<file path="config.mk">
export PLATFORM = ihp-sg13g2
export DESIGN_NAME = reset_sequencer
export DESIGN_NICKNAME = d
export VERILOG_FILES = /design/src/rtl/reset_sequencer.sv
export SDC_FILE = /design/constraint.sdc
export NUM_CORES = 1
export LEC_CHECK = 0
export BUFFER_PORTS_ARGS = -buffer_cell sg13g2_buf_2
export CORE_AREA = 30 30 93 96
export CTS_CLUSTER_SIZE = 7
export DETAILED_ROUTE_END_ITERATION = 8
export DIE_AREA = 0 0 123 126
export HOLD_SLACK_MARGIN = 0.08
export PLACE_DENSITY = 0.75
export RECOVER_POWER = 100
export SYNTH_ARGS = -nofsm -noshare
export SYNTH_HDL_FRONTEND = slang
export SYNTH_SLANG_ARGS = --single-unit
</file>
<file path="constraint.sdc">
create_clock -name CLK -period 1.8 [get_ports CLK]
set_clock_uncertainty 0.2 [all_clocks]
set_input_delay 0.27 -clock CLK [delete_from_list [all_inputs] [get_ports CLK]]
set_output_delay 0.27 -clock CLK [all_outputs]
set_load 0.1 [all_outputs]
</file>
<file path="src/rtl/reset_sequencer.sv">
// Staged reset release: memory, then peripheral, then core, with a memory-ready handshake and warm reset.
// Define RST_SEQ_WDT_EN to add the MEM_READY watchdog and the sticky SEQ_FAULT flag.
module reset_sequencer #(
    parameter int unsigned HOLD_CYCLES    = 16,
    parameter int unsigned STAGE_GAP      = 8,
    parameter int unsigned TIMEOUT_CYCLES = 1024,
    parameter int unsigned CNT_W          = 11
) (
    input  logic CLK,
    input  logic RST,
    input  logic MEM_READY,
    input  logic SW_RST_REQ,
    output logic MEM_RESET_N,
    output logic PERIPH_RESET_N,
    output logic CORE_RESET_N,
    output logic SEQ_DONE,
    output logic SEQ_FAULT
);

    typedef enum logic [2:0] {
        ST_HOLD       = 3'd0,
        ST_REL_MEM    = 3'd1,
        ST_WAIT_MEM   = 3'd2,
        ST_GAP_PERIPH = 3'd3,
        ST_GAP_CORE   = 3'd4,
        ST_RUN        = 3'd5,
        ST_WARM       = 3'd6
    } state_t;

    localparam logic [CNT_W-1:0] HOLD_LOAD    = CNT_W'(HOLD_CYCLES - 32'd1);
    localparam logic [CNT_W-1:0] GAP_LOAD     = CNT_W'(STAGE_GAP - 32'd1);
    localparam logic [CNT_W-1:0] TIMEOUT_LOAD = CNT_W'(TIMEOUT_CYCLES - 32'd1);

    state_t           state_r, state_s;
    logic [CNT_W-1:0] cnt_r, cnt_s;
    logic             mem_r, mem_s;
    logic             periph_r, periph_s;
    logic             core_r, core_s;
    logic             done_r, done_s;
    logic             fault_r, fault_s;
    logic             cnt_zero_s;

    assign cnt_zero_s = (cnt_r == {CNT_W{1'b0}});

    // State, counter and output registers; RST clears everything asynchronously.
    always_ff @(posedge CLK or posedge RST) begin
        if (RST) begin
            state_r  <= ST_HOLD;
            cnt_r    <= HOLD_LOAD;
            mem_r    <= 1'b0;
            periph_r <= 1'b0;
            core_r   <= 1'b0;
            done_r   <= 1'b0;
            fault_r  <= 1'b0;
        end else begin
            state_r  <= state_s;
            cnt_r    <= cnt_s;
            mem_r    <= mem_s;
            periph_r <= periph_s;
            core_r   <= core_s;
            done_r   <= done_s;
            fault_r  <= fault_s;
        end
    end

    // Next-state, counter and registered-output decode.
    always_comb begin
        state_s  = state_r;
        cnt_s    = cnt_r;
        mem_s    = mem_r;
        periph_s = periph_r;
        core_s   = core_r;
        done_s   = 1'b0;
        fault_s  = fault_r;
        case (state_r)
            ST_HOLD: begin
                if (cnt_zero_s) begin
                    state_s = ST_REL_MEM;
                end else begin
                    cnt_s = cnt_r - {{(CNT_W-1){1'b0}}, 1'b1};
                end
            end
            ST_REL_MEM: begin
                // The timeout load is harmless when the watchdog is compiled out.
                mem_s   = 1'b1;
                cnt_s   = TIMEOUT_LOAD;
                state_s = ST_WAIT_MEM;
            end
            ST_WAIT_MEM: begin
                if (MEM_READY) begin
                    cnt_s   = GAP_LOAD;
                    state_s = ST_GAP_PERIPH;
                end else begin
`ifdef RST_SEQ_WDT_EN
                    if (cnt_zero_s) begin
                        fault_s = 1'b1;
                        cnt_s   = GAP_LOAD;
                        state_s = ST_GAP_PERIPH;
                    end else begin
                        cnt_s = cnt_r - {{(CNT_W-1){1'b0}}, 1'b1};
                    end
`else
                    state_s = ST_WAIT_MEM;
`endif
                end
            end
            ST_GAP_PERIPH: begin
                if (cnt_zero_s) begin
                    periph_s = 1'b1;
                    cnt_s    = GAP_LOAD;
                    state_s  = ST_GAP_CORE;
                end else begin
                    cnt_s = cnt_r - {{(CNT_W-1){1'b0}}, 1'b1};
                end
            end
            ST_GAP_CORE: begin
                if (cnt_zero_s) begin
                    core_s  = 1'b1;
                    state_s = ST_RUN;
                end else begin
                    cnt_s = cnt_r - {{(CNT_W-1){1'b0}}, 1'b1};
                end
            end
            ST_RUN: begin
                if (SW_RST_REQ) begin
                    periph_s = 1'b0;
                    core_s   = 1'b0;
                    cnt_s    = HOLD_LOAD;
                    state_s  = ST_WARM;
                end else begin
                    done_s = 1'b1;
                end
            end
            ST_WARM: begin
                // Memory stays out of reset, so the sequence resumes at the peripheral gap.
                if (cnt_zero_s) begin
                    cnt_s   = GAP_LOAD;
                    state_s = ST_GAP_PERIPH;
                end else begin
                    cnt_s = cnt_r - {{(CNT_W-1){1'b0}}, 1'b1};
                end
            end
            default: begin
                state_s  = ST_HOLD;
                cnt_s    = HOLD_LOAD;
                mem_s    = 1'b0;
                periph_s = 1'b0;
                core_s   = 1'b0;
            end
        endcase
    end

    assign MEM_RESET_N    = mem_r;
    assign PERIPH_RESET_N = periph_r;
    assign CORE_RESET_N   = core_r;
    assign SEQ_DONE       = done_r;
`ifdef RST_SEQ_WDT_EN
    assign SEQ_FAULT      = fault_r;
`else
    assign SEQ_FAULT      = 1'b0;
`endif

endmodule

</file>
==> impl_metrics.csv, run 1 <==
group,metric,value,unit
status,status,"finished, final reports clean",
pwr,powerDensity,778,nW/um^2
synth,netlist_instances,137,
sta,drv_slew,0,
critical_path,crit_path_start,"cnt_r[7]$_DFFE_PP0P_",
floorplan,die_y,126,um
critical_path,worst-path-max-fanout,8,
synth,synth_top_cell_by_area,"dfrbpq_1",
floorplan,fp.dieW,123,um
sta,min_period,1640,ps
routing,drt_iter0_drc,55,
global_route,grt_pass1_wl,5210,um
routing,wl,3280,um
critical_path,r2r_cells,6,
synth,synth_ff_type,"dfrbpq_1",
clock_network,post-cts-setup-buffers,0,
clock_network,ctsResizeCount,0,
global_route,grt_max_degree,9,
pwr,vdd_drop_max,8640,uV
finish,area_growth,5.79,%
critical_path,cp.required,1650,ps
finish,fillers,235,
finish,finalNonFillerCells,158,
synth,synth_nets,141,
floorplan,nWellTaps,0,
critical_path,start_kind,"flop",
routing,wl_metal2,1690,um
critical_path,critical_path_class,"flop to flop",
sta,fin_crit_sh,0.909,
critical_path,crit_arrival,1480,ps
synth,synthTopCellsByArea,"dfrbpq_1 (44%), o21ai_1 (12%), a21oi_1 (5.4%)",
critical_path,reg2reg_slack,160,ps
place,hpwl,2540,um
critical_path,critPathCapture,"cnt_r[3]$_DFFE_PP1P_",
sta,drv_fanout,0,
routing,wl_metal4,162,um
finish,layout.nets,162,
clock_network,tritoncts,"built",
sta,hold_viol,0,
synth,syn-cell-area,2000,um^2
sta,relSlewSlack,0.826,
routing,viasPerCell,6.30,
job,maxCapViolations,0,
clock_network,cts_buffers,5,
floorplan,ios,9,
sta,setup_tns,0,ps
floorplan,dieArea,15500,um^2
critical_path,reg2reg_from,"cnt_r[7]$_DFFE_PP0P_",
sta,grt_setup_unrepaired,"no",
routing,vias,995,
routing,wl_per_cell,20.7,um
hold_path,worstHoldPathType,"flop to flop",
global_route,antenna_found_initial,0,
sta,setup_viol,0,
clock_network,cts_root_buf,"buf_2",
routing,postRouteAntennaNets,0,
clock_network,cts_hold_buf,0,
clock_network,h-tree-depth,2,
clock_network,cts_sinks,18,
critical_path,r2r-end,"cnt_r[3]$_DFFE_PP1P_",
place,dpl.cell_count,151,
synth,synth_seq_cells,18,
synth,yosysSeqAreaShare,0.440,
floorplan,rows,17,
synth,ys.warnings.count,1,
global_route,grt.total_usage,0.0291,
sta,max_freq,611,MHz
place,portBuffers,7,
sta,worst_pin_slew,435,ps
floorplan,initial_core_util,0.500,
finish,drive_above_1_share,0.0633,
pwr,p_leak,127,nW
global_route,overflow,0,
place,gp_routability_congestion,0.477,
routing,drt-pass1-iter-count,4,
floorplan,core,4010,um^2
routing,drcViolationCount,0,
finish,diodes,0,
clock_network,path_clk_slew,60,ps
global_route,grt_pass1_vias,933,
clock_network,clockBufferDepth,2,
clock_network,insertion_delay,190,ps
synth,yosysUniqueCellTypes,28,
synth,synth_top_area_frac,0.440,
critical_path,cp-end-kind,"flop",
routing,metal3WireLength,1430,um
synth,syn_avg_cell_area,14.6,um^2
## kinds of logic (layout without fill, tap and decap cells)
logic type,Yosys count,in the layout,synth area share
AOI/OAI and AO/OA,46,46,0.222
xor gates and xnor gates,2,2,0.0145
buffers and inverters,13,34,0.0643
DFF,18,18,0.440
other,1,1,0.00362
and+or+nand+nor,57,57,0.256
## sequential cells by signal, indices dropped and copies added, names as in the netlist
name and cells:
CORE_RESET_N 1, MEM_RESET_N 1, cnt_r 11, SEQ_DONE 1
state_r 3, PERIPH_RESET_N 1
## how the worst min path moves through the flow
stage | start | endpoint | slack (ps) | depth (start not counted)
2_1_floorplan | cnt_r[10]$_DFFE_PP0P_ | cnt_r[10]$_DFFE_PP0P_ | 70 | 1
3_3_place_gp | PERIPH_RESET_N$_DFFE_PP0P_ | PERIPH_RESET_N$_DFFE_PP0P_ | 80 | 2
3_5_place_dp | PERIPH_RESET_N$_DFFE_PP0P_ | PERIPH_RESET_N$_DFFE_PP0P_ | 90 | 2
4_1_cts | PERIPH_RESET_N$_DFFE_PP0P_ | PERIPH_RESET_N$_DFFE_PP0P_ | 100 | 2
5_1_grt | cnt_r[10]$_DFFE_PP0P_ | cnt_r[10]$_DFFE_PP0P_ | 110 | 1
6_report | PERIPH_RESET_N$_DFFE_PP0P_ | PERIPH_RESET_N$_DFFE_PP0P_ | 100 | 2
## report_power, final
| part | switching [mW] | total (mW) | internal [mW] |
|---|---|---|---|
| Sequential | 0.102 | 0.845 | 0.743 |
| Clock | 0.0848 | 0.143 | 0.0584 |
| Combinational | 0.417 | 0.663 | 0.246 |
## synthesized netlist by cell type, drive strengths merged (2+ instances only)
cell type  instances
nand2b             8
a21oi             12
nor2              12
nor2b             10
nand3              3
nor3               2
inv                7
a21o               5
buf                6
o21ai             27
nand2              9
dfrbpq            18
nor4               5
nand4              3
and2               2
## per-layer routing
metal	vias up	track usage	part of all wire
Metal5	-	0	0
Metal4	0	0	0.049
Metal3	32	0.0468	0.44
Metal2	434	0.0726	0.52
Metal1	529	-	-
## cell type report
| cell class | instances | area [um^2] | area share |
|---|---|---|---|
| clock buffer | 5 | 45.4 | 0.0214 |
| inverter | 7 | 38.1 | 0.0180 |
| multi-input combinational | 105 | 987 | 0.465 |
| sequential | 18 | 882 | 0.416 |
| timing repair buffer | 20 | 151 | 0.0710 |
| clock inverter | 2 | 10.9 | 0.00513 |
| tie | 1 | 7.26 | 0.00342 |
## layout by cell type, fill, tap and decap left out, types with 2 or more instances in the layout
cell	synthesis	final
inv_1	7	9
nand3_1	3	3
dfrbpq_1	18	18
nor4_1	4	4
nand2_1	9	9
nand4_1	3	3
buf_2	1	8
nor2b_1	10	10
a21oi_1	12	12
nand2b_1	8	8
o21ai_1	27	27
nor3_1	2	2
buf_1	3	17
and2_1	2	2
nor2_1	12	12
a21o_1	4	4
## worst max-delay path, cell delays in order, from the launching register on
cell	delay, ps
dfrbpq_1	230
nor4_2	280
nand2_1	100
o21ai_1	320
buf_1	200
nor3_1	70
a221oi_1	100
## stage by stage
step	hold WS [ps]	utilization	cell area, um^2	setup slack, ps	power, mW
2_1_floorplan	74.4	-	2000	564	1.38
3_3_place_gp	79.3	0.517	2070	280	1.50
3_5_place_dp	85.9	0.517	2070	218	1.51
4_1_cts	101	0.531	2130	189	1.66
5_1_grt	115	0.529	2120	56.2	1.75
6_report	97.5	0.529	2120	164	1.65
No activity file was read; power rests on OpenSTA's default activity.
==> run 2: changes to the inputs <==
--- a/config.mk
+++ b/config.mk
@@ -11,6 +11,7 @@
 export DETAILED_ROUTE_END_ITERATION = 8
 export DIE_AREA = 0 0 123 126
 export HOLD_SLACK_MARGIN = 0.08
+export MAX_ROUTING_LAYER = Metal4
 export PLACE_DENSITY = 0.75
 export RECOVER_POWER = 100
 export SYNTH_ARGS = -nofsm -noshare
==> run 2 against run 1 <==
  * Combinational power barely moved
  * Non-clock buffer count stayed put
  * Via count rose by 0.10%
  * Largest power group unchanged
  * Highest routed layer unchanged
  * Power rose by 0.11%
  * Worst hold slack better by 1.8 ps
  * Die area is the same
  * Utilization unchanged
  * Sequential share of layout area unchanged
  * Cell area unchanged
  * Register-to-register slack about the same
  * Clock power hardly changed
  * Largest cell class unchanged
==> impl_metrics.csv, run 2 (synthesis results as in run 1) <==
group,metric,value,unit
pwr,powerDensity,779,nW/um^2
pwr,p_clk_frac,0.088,
place,hpwl,2540,um
finish,layout_common_cells,"o21ai_1 (27), dfrbpq_1 (18), buf_1 (17), nor2_1 (12), a21oi_1 (12)",
pwr,vdd_drop_max,8630,uV
sta,fin_crit_sh,0.902,
floorplan,dieArea,15500,um^2
sta,drv_fanout,0,
clock_network,post-cts-setup-buffers,0,
floorplan,core,4010,um^2
critical_path,reg2reg_from,"cnt_r[7]$_DFFE_PP0P_",
clock_network,cts_hold_buf,0,
global_route,grt_pass1_vias,935,
finish,diodes,0,
global_route,overflow,0,
pwr,internal-power,1.05,mW
job,maxCapViolations,0,
global_route,grt.total_usage,0.0409,
critical_path,crit_arrival,1470,ps
finish,area_growth,5.79,%
sta,drv_slew,0,
finish,layout.nets,162,
finish,largest_reg_flops,11,
clock_network,cts_sinks,18,
critical_path,cp-end-kind,"flop",
clock_network,tritoncts,"built",
sta,max_freq,616,MHz
routing,vias,996,
pwr,p_leak,127,nW
critical_path,r2r-end,"cnt_r[3]$_DFFE_PP1P_",
finish,regMostFlops,"cnt_r",
critical_path,r2r_cells,6,
clock_network,clockBufferDepth,2,
routing,viasPerCell,6.30,
routing,drt-pass1-iter-count,4,
critical_path,critical_path_class,"flop to flop",
critical_path,cp.required,1650,ps
global_route,grt_pass1_wl,5210,um
routing,drcViolationCount,0,
routing,postRouteAntennaNets,0,
place,gp_routability_congestion,0.586,
clock_network,cts_root_buf,"buf_2",
floorplan,ios,9,
floorplan,die_y,126,um
pwr,switching_share,0.367,
critical_path,critPathCapture,"cnt_r[3]$_DFFE_PP1P_",
pwr,p_sw,606,uW
finish,largestRegisters,"cnt_r: 11 flops, state_r: 3 flops",
sta,hold_viol,0,
floorplan,fp.dieW,123,um
global_route,antenna_found_initial,0,
floorplan,initial_core_util,0.500,
clock_network,path_clk_slew,60,ps
clock_network,cts_buffers,5,
sta,grt_setup_unrepaired,"no",
routing,wl_per_cell,20.7,um
critical_path,worst-path-max-fanout,8,
sta,relSlewSlack,0.826,
place,portBuffers,7,
critical_path,start_kind,"flop",
hold_path,worstHoldPathType,"flop to flop",
clock_network,insertion_delay,190,ps
pwr,seq_power_share,0.511,
status,status,"finished, final reports clean",
critical_path,crit_path_start,"cnt_r[7]$_DFFE_PP0P_",
routing,drt_iter0_drc,90,
sta,setup_tns,0,ps
finish,drive_above_1_share,0.0633,
hold_path,worstHoldStart,"PERIPH_RESET_N$_DFFE_PP0P_",
sta,worst_pin_slew,436,ps
finish,fillers,235,
pwr,p_total,1.65,mW
global_route,grt_max_degree,9,
sta,setup_viol,0,
clock_network,h-tree-depth,2,
pwr,comb_power_share,0.401,
floorplan,rows,17,
floorplan,nWellTaps,0,
routing,wl,3270,um
clock_network,ctsResizeCount,0,
finish,final_core_utilization,0.529,
sta,min_period,1620,ps
critical_path,reg2reg_slack,180,ps
finish,final_common_cell,"o21ai_1",
run 2: cell type report:
type | instances | area (um^2) | area share
multi-input combinational | 105 | 987 | 0.465
sequential | 18 | 882 | 0.416
timing repair buffer | 20 | 151 | 0.0710
clock buffer | 5 | 45.4 | 0.0214
inverter | 7 | 38.1 | 0.0180
clock inverter | 2 | 10.9 | 0.00513
tie | 1 | 7.26 | 0.00342
run 2: critical path, stage by stage, from the launching register on:
cell and delay, ps:
dfrbpq_1 220, nor4_2 280, nand2_1 100, o21ai_1 310, buf_1 200, nor3_1 70
a221oi_1 100
run 2: per-layer routing:
layer / vias to the layer above / wire length, um / share of wire / global-route usage
Metal1: 529 / - / - / -
Metal2: 430 / 1670 / 0.51 / 0.0747
Metal3: 37 / 1410 / 0.43 / 0.0462
Metal4: 0 / 189 / 0.058 / 0
Metal5: - / 0 / 0 / -
run 2: how the worst min path moves through the flow:
stage | endpoint | slack, ps | cells past startpoint
finish | PERIPH_RESET_N$_DFFE_PP0P_ | 100 | 2
global route | cnt_r[10]$_DFFE_PP0P_ | 110 | 1
CTS | PERIPH_RESET_N$_DFFE_PP0P_ | 100 | 2
detailed placement | PERIPH_RESET_N$_DFFE_PP0P_ | 90 | 2
global placement | PERIPH_RESET_N$_DFFE_PP0P_ | 80 | 2
floorplan | cnt_r[10]$_DFFE_PP0P_ | 70 | 1
run 2: power by group through the flow:
stage / Clock [mW] / Sequential (mW) / Combinational (mW)
6_report: 0.145 / 0.845 / 0.663
5_1_grt: 0.166 / 0.858 / 0.732
4_1_cts: 0.150 / 0.843 / 0.667
3_5_place_dp: 0 / 0.852 / 0.659
3_3_place_gp: 0 / 0.848 / 0.656
2_1_floorplan: 0 / 0.918 / 0.458
run 2: metrics by stage:
stage               area [um^2]  setup slack (ps)  instances  hold slack [ps]
floorplan                  2000               564        137             74.4
CTS                        2130               189        158              101
global route               2120              57.0        158              115
detailed placement         2070               218        151             85.9
finish                     2120               176        158             99.3
global placement           2070               280        151             79.3
==> run 3: changes to the inputs <==
--- a/config.mk
+++ b/config.mk
@@ -7,6 +7,7 @@
 export LEC_CHECK = 0
 export BUFFER_PORTS_ARGS = -buffer_cell sg13g2_buf_2
 export CORE_AREA = 30 30 93 96
+export CTS_BUF_LIST = sg13g2_buf_8
 export CTS_CLUSTER_SIZE = 7
 export DETAILED_ROUTE_END_ITERATION = 8
 export DIE_AREA = 0 0 123 126
==> constraint.sdc (replaced) <==
create_clock -name CLK -period 1.83 [get_ports CLK]
set_clock_uncertainty 0.2 [all_clocks]
set_input_delay 0.2745 -clock CLK [delete_from_list [all_inputs] [get_ports CLK]]
set_output_delay 0.2745 -clock CLK [all_outputs]
set_load 0.1 [all_outputs]
==> run 3 against run 2 <==
  * Global-route usage increased by 0.41 points
  * Combinational power about the same
  * First-iteration DRC count down 22%
  * Setup slack better by 79 ps
==> impl_metrics.csv, run 3 (synthesis results as in run 1) <==
group,metric,value,unit
status,status,"finished, final reports clean",
finish,final_core_utilization,0.547,
floorplan,nWellTaps,0,
routing,dr.max_layer_used,"Metal4",
pwr,comb_power_share,0.368,
finish,area_growth,9.41,%
critical_path,worst-path-max-fanout,7,
hold_path,min_to,"CORE_RESET_N$_DFFE_PP0P_",
critical_path,cp-end-kind,"flop",
critical_path,slowest_stage,"o21ai_1",
routing,wl_per_cell,22.5,um
place,gp_routability_congestion,0.586,
clock_network,ctsResizeCount,0,
hold_path,worstHoldPathType,"flop to flop",
finish,layout.nets,162,
critical_path,reg2reg_slack,250,ps
finish,regMostFlops,"cnt_r",
sta,whs,94.7,ps
pwr,p_clk_frac,0.171,
hold_path,worstHoldStart,"CORE_RESET_N$_DFFE_PP0P_",
clock_network,cts_root_buf,"buf_8",
routing,wl,3550,um
clock_network,cts_buffers,5,
finish,drive_above_1_share,0.0633,
global_route,grt_pass1_vias,1026,
critical_path,path_buf_inv,1,
sta,drv_fanout,0,
pwr,seq_power_share,0.462,
place,portBuffers,7,
routing,wl_metal2,1920,um
finish,layout_common_cells,"o21ai_1 (27), dfrbpq_1 (18), buf_1 (17), nor2_1 (12), a21oi_1 (12)",
sta,max_freq,635,MHz
job,maxCapViolations,0,
floorplan,die_y,126,um
critical_path,crit_arrival,1370,ps
routing,metal3WireLength,1460,um
finish,finalNonFillerCells,158,
sta,min_period,1580,ps
pwr,powerDensity,826,nW/um^2
critical_path,cp.required,1630,ps
finish,largestRegisters,"cnt_r: 11 flops, state_r: 3 flops",
routing,vias,1024,
critical_path,critical_path_class,"flop to flop",
sta,relSlewSlack,0.832,
pwr,p_total,1.81,mW
global_route,grt_pass1_wl,5800,um
routing,wl_metal4,180,um
floorplan,core,4010,um^2
routing,drt_iter0_drc,70,
clock_network,cts_hold_buf,0,
global_route,grt_max_degree,9,
floorplan,dieArea,15500,um^2
floorplan,initial_core_util,0.500,
critical_path,worstPathCellList,"nor4_2, nand2_1, o21ai_1, buf_1, nor3_1, a221oi_1",
sta,worst_pin_slew,422,ps
floorplan,rows,17,
place,post-place-ws,268,ps
place,place_area,2070,um^2
finish,fillers,229,
critical_path,r2r-end,"cnt_r[3]$_DFFE_PP1P_",
routing,postRouteAntennaNets,0,
clock_network,insertion_delay,140,ps
clock_network,tritoncts,"built",
clock_network,path_clk_slew,20,ps
routing,drt-pass1-iter-count,4,
global_route,grt.total_usage,0.0450,
sta,fin_crit_sh,0.861,
critical_path,r2r_cells,6,
floorplan,ios,9,
clock_network,clockBufferDepth,2,
floorplan,fp.dieW,123,um
finish,finish.instance_area,2190,um^2
critical_path,crit_family,"simple AND/OR/NAND/NOR gates",
pwr,internal-power,1.18,mW
sta,drv_slew,0,
clock_network,cts_sinks,18,
global_route,antenna_found_initial,0,
global_route,overflow,0,
finish,final_common_cell,"o21ai_1",
sta,grt_setup_unrepaired,"no",
pwr,switching_share,0.348,
critical_path,start_kind,"flop",
critical_path,reg2reg_from,"cnt_r[7]$_DFFE_PP0P_",
place,dpl.cell_count,151,
pwr,p_leak,123,nW
sta,setup_tns,0,ps
clock_network,h-tree-depth,2,
routing,drcViolationCount,0,
sta,worst_slack,255,ps
finish,diodes,0,
hold_path,hold_depth,2,
critical_path,crit_path_max_incr_delay,290,ps
pwr,vdd_drop_max,2930,uV
pwr,p_sw,631,uW
place,hpwl,2800,um
finish,largest_reg_flops,11,
sta,hold_viol,0,
sta,setup_viol,0,
routing,viasPerCell,6.48,
clock_network,post-cts-setup-buffers,0,
run 3: cell count changes in the layout (fill, tap and decap cells not counted):
cell	before	now
buf_2	8	3
buf_8	0	5
run 3: final cells by class:
type	count	area [um^2]	area share
clock buffer	5	118	0.0538
clock inverter	2	10.9	0.00496
inverter	7	38.1	0.0174
multi-input combinational	105	987	0.450
sequential	18	882	0.402
tie	1	7.26	0.00331
timing repair buffer	20	151	0.0687
run 3: worst max-delay path by stage:
stage | startpoint | endpoint | slack (ps) | cells past startpoint
2_1_floorplan | cnt_r[7]$_DFFE_PP0P_ | cnt_r[5]$_DFFE_PP0P_ | 590 | 7
3_3_place_gp | cnt_r[7]$_DFFE_PP0P_ | cnt_r[3]$_DFFE_PP1P_ | 350 | 6
3_5_place_dp | cnt_r[3]$_DFFE_PP1P_ | cnt_r[3]$_DFFE_PP1P_ | 270 | 6
4_1_cts | cnt_r[3]$_DFFE_PP1P_ | cnt_r[3]$_DFFE_PP1P_ | 260 | 6
5_1_grt | cnt_r[3]$_DFFE_PP1P_ | cnt_r[3]$_DFFE_PP1P_ | 50 | 6
6_report | cnt_r[7]$_DFFE_PP0P_ | cnt_r[3]$_DFFE_PP1P_ | 250 | 6
run 3: per-layer routing:
| metal | vias up | GRT usage |
|---|---|---|
| Metal1 | 533 | - |
| Metal2 | 447 | 0.0840 |
| Metal3 | 44 | 0.0495 |
| Metal4 | 0 | 0 |
| Metal5 | - | - |
run 3: power by group through the flow:
stage,combinational [mW],clock (mW),sequential (mW)
3_5_place_dp,0.668,0,0.840
3_3_place_gp,0.642,0,0.834
2_1_floorplan,0.451,0,0.903
6_report,0.666,0.309,0.836
5_1_grt,0.736,0.333,0.851
4_1_cts,0.673,0.316,0.836
run 3: tightest hold or removal path, cell delays in order, from the launching register on:
cell      delay (ps)
dfrbpq_1         180
nand2_1           40
o21ai_1           40
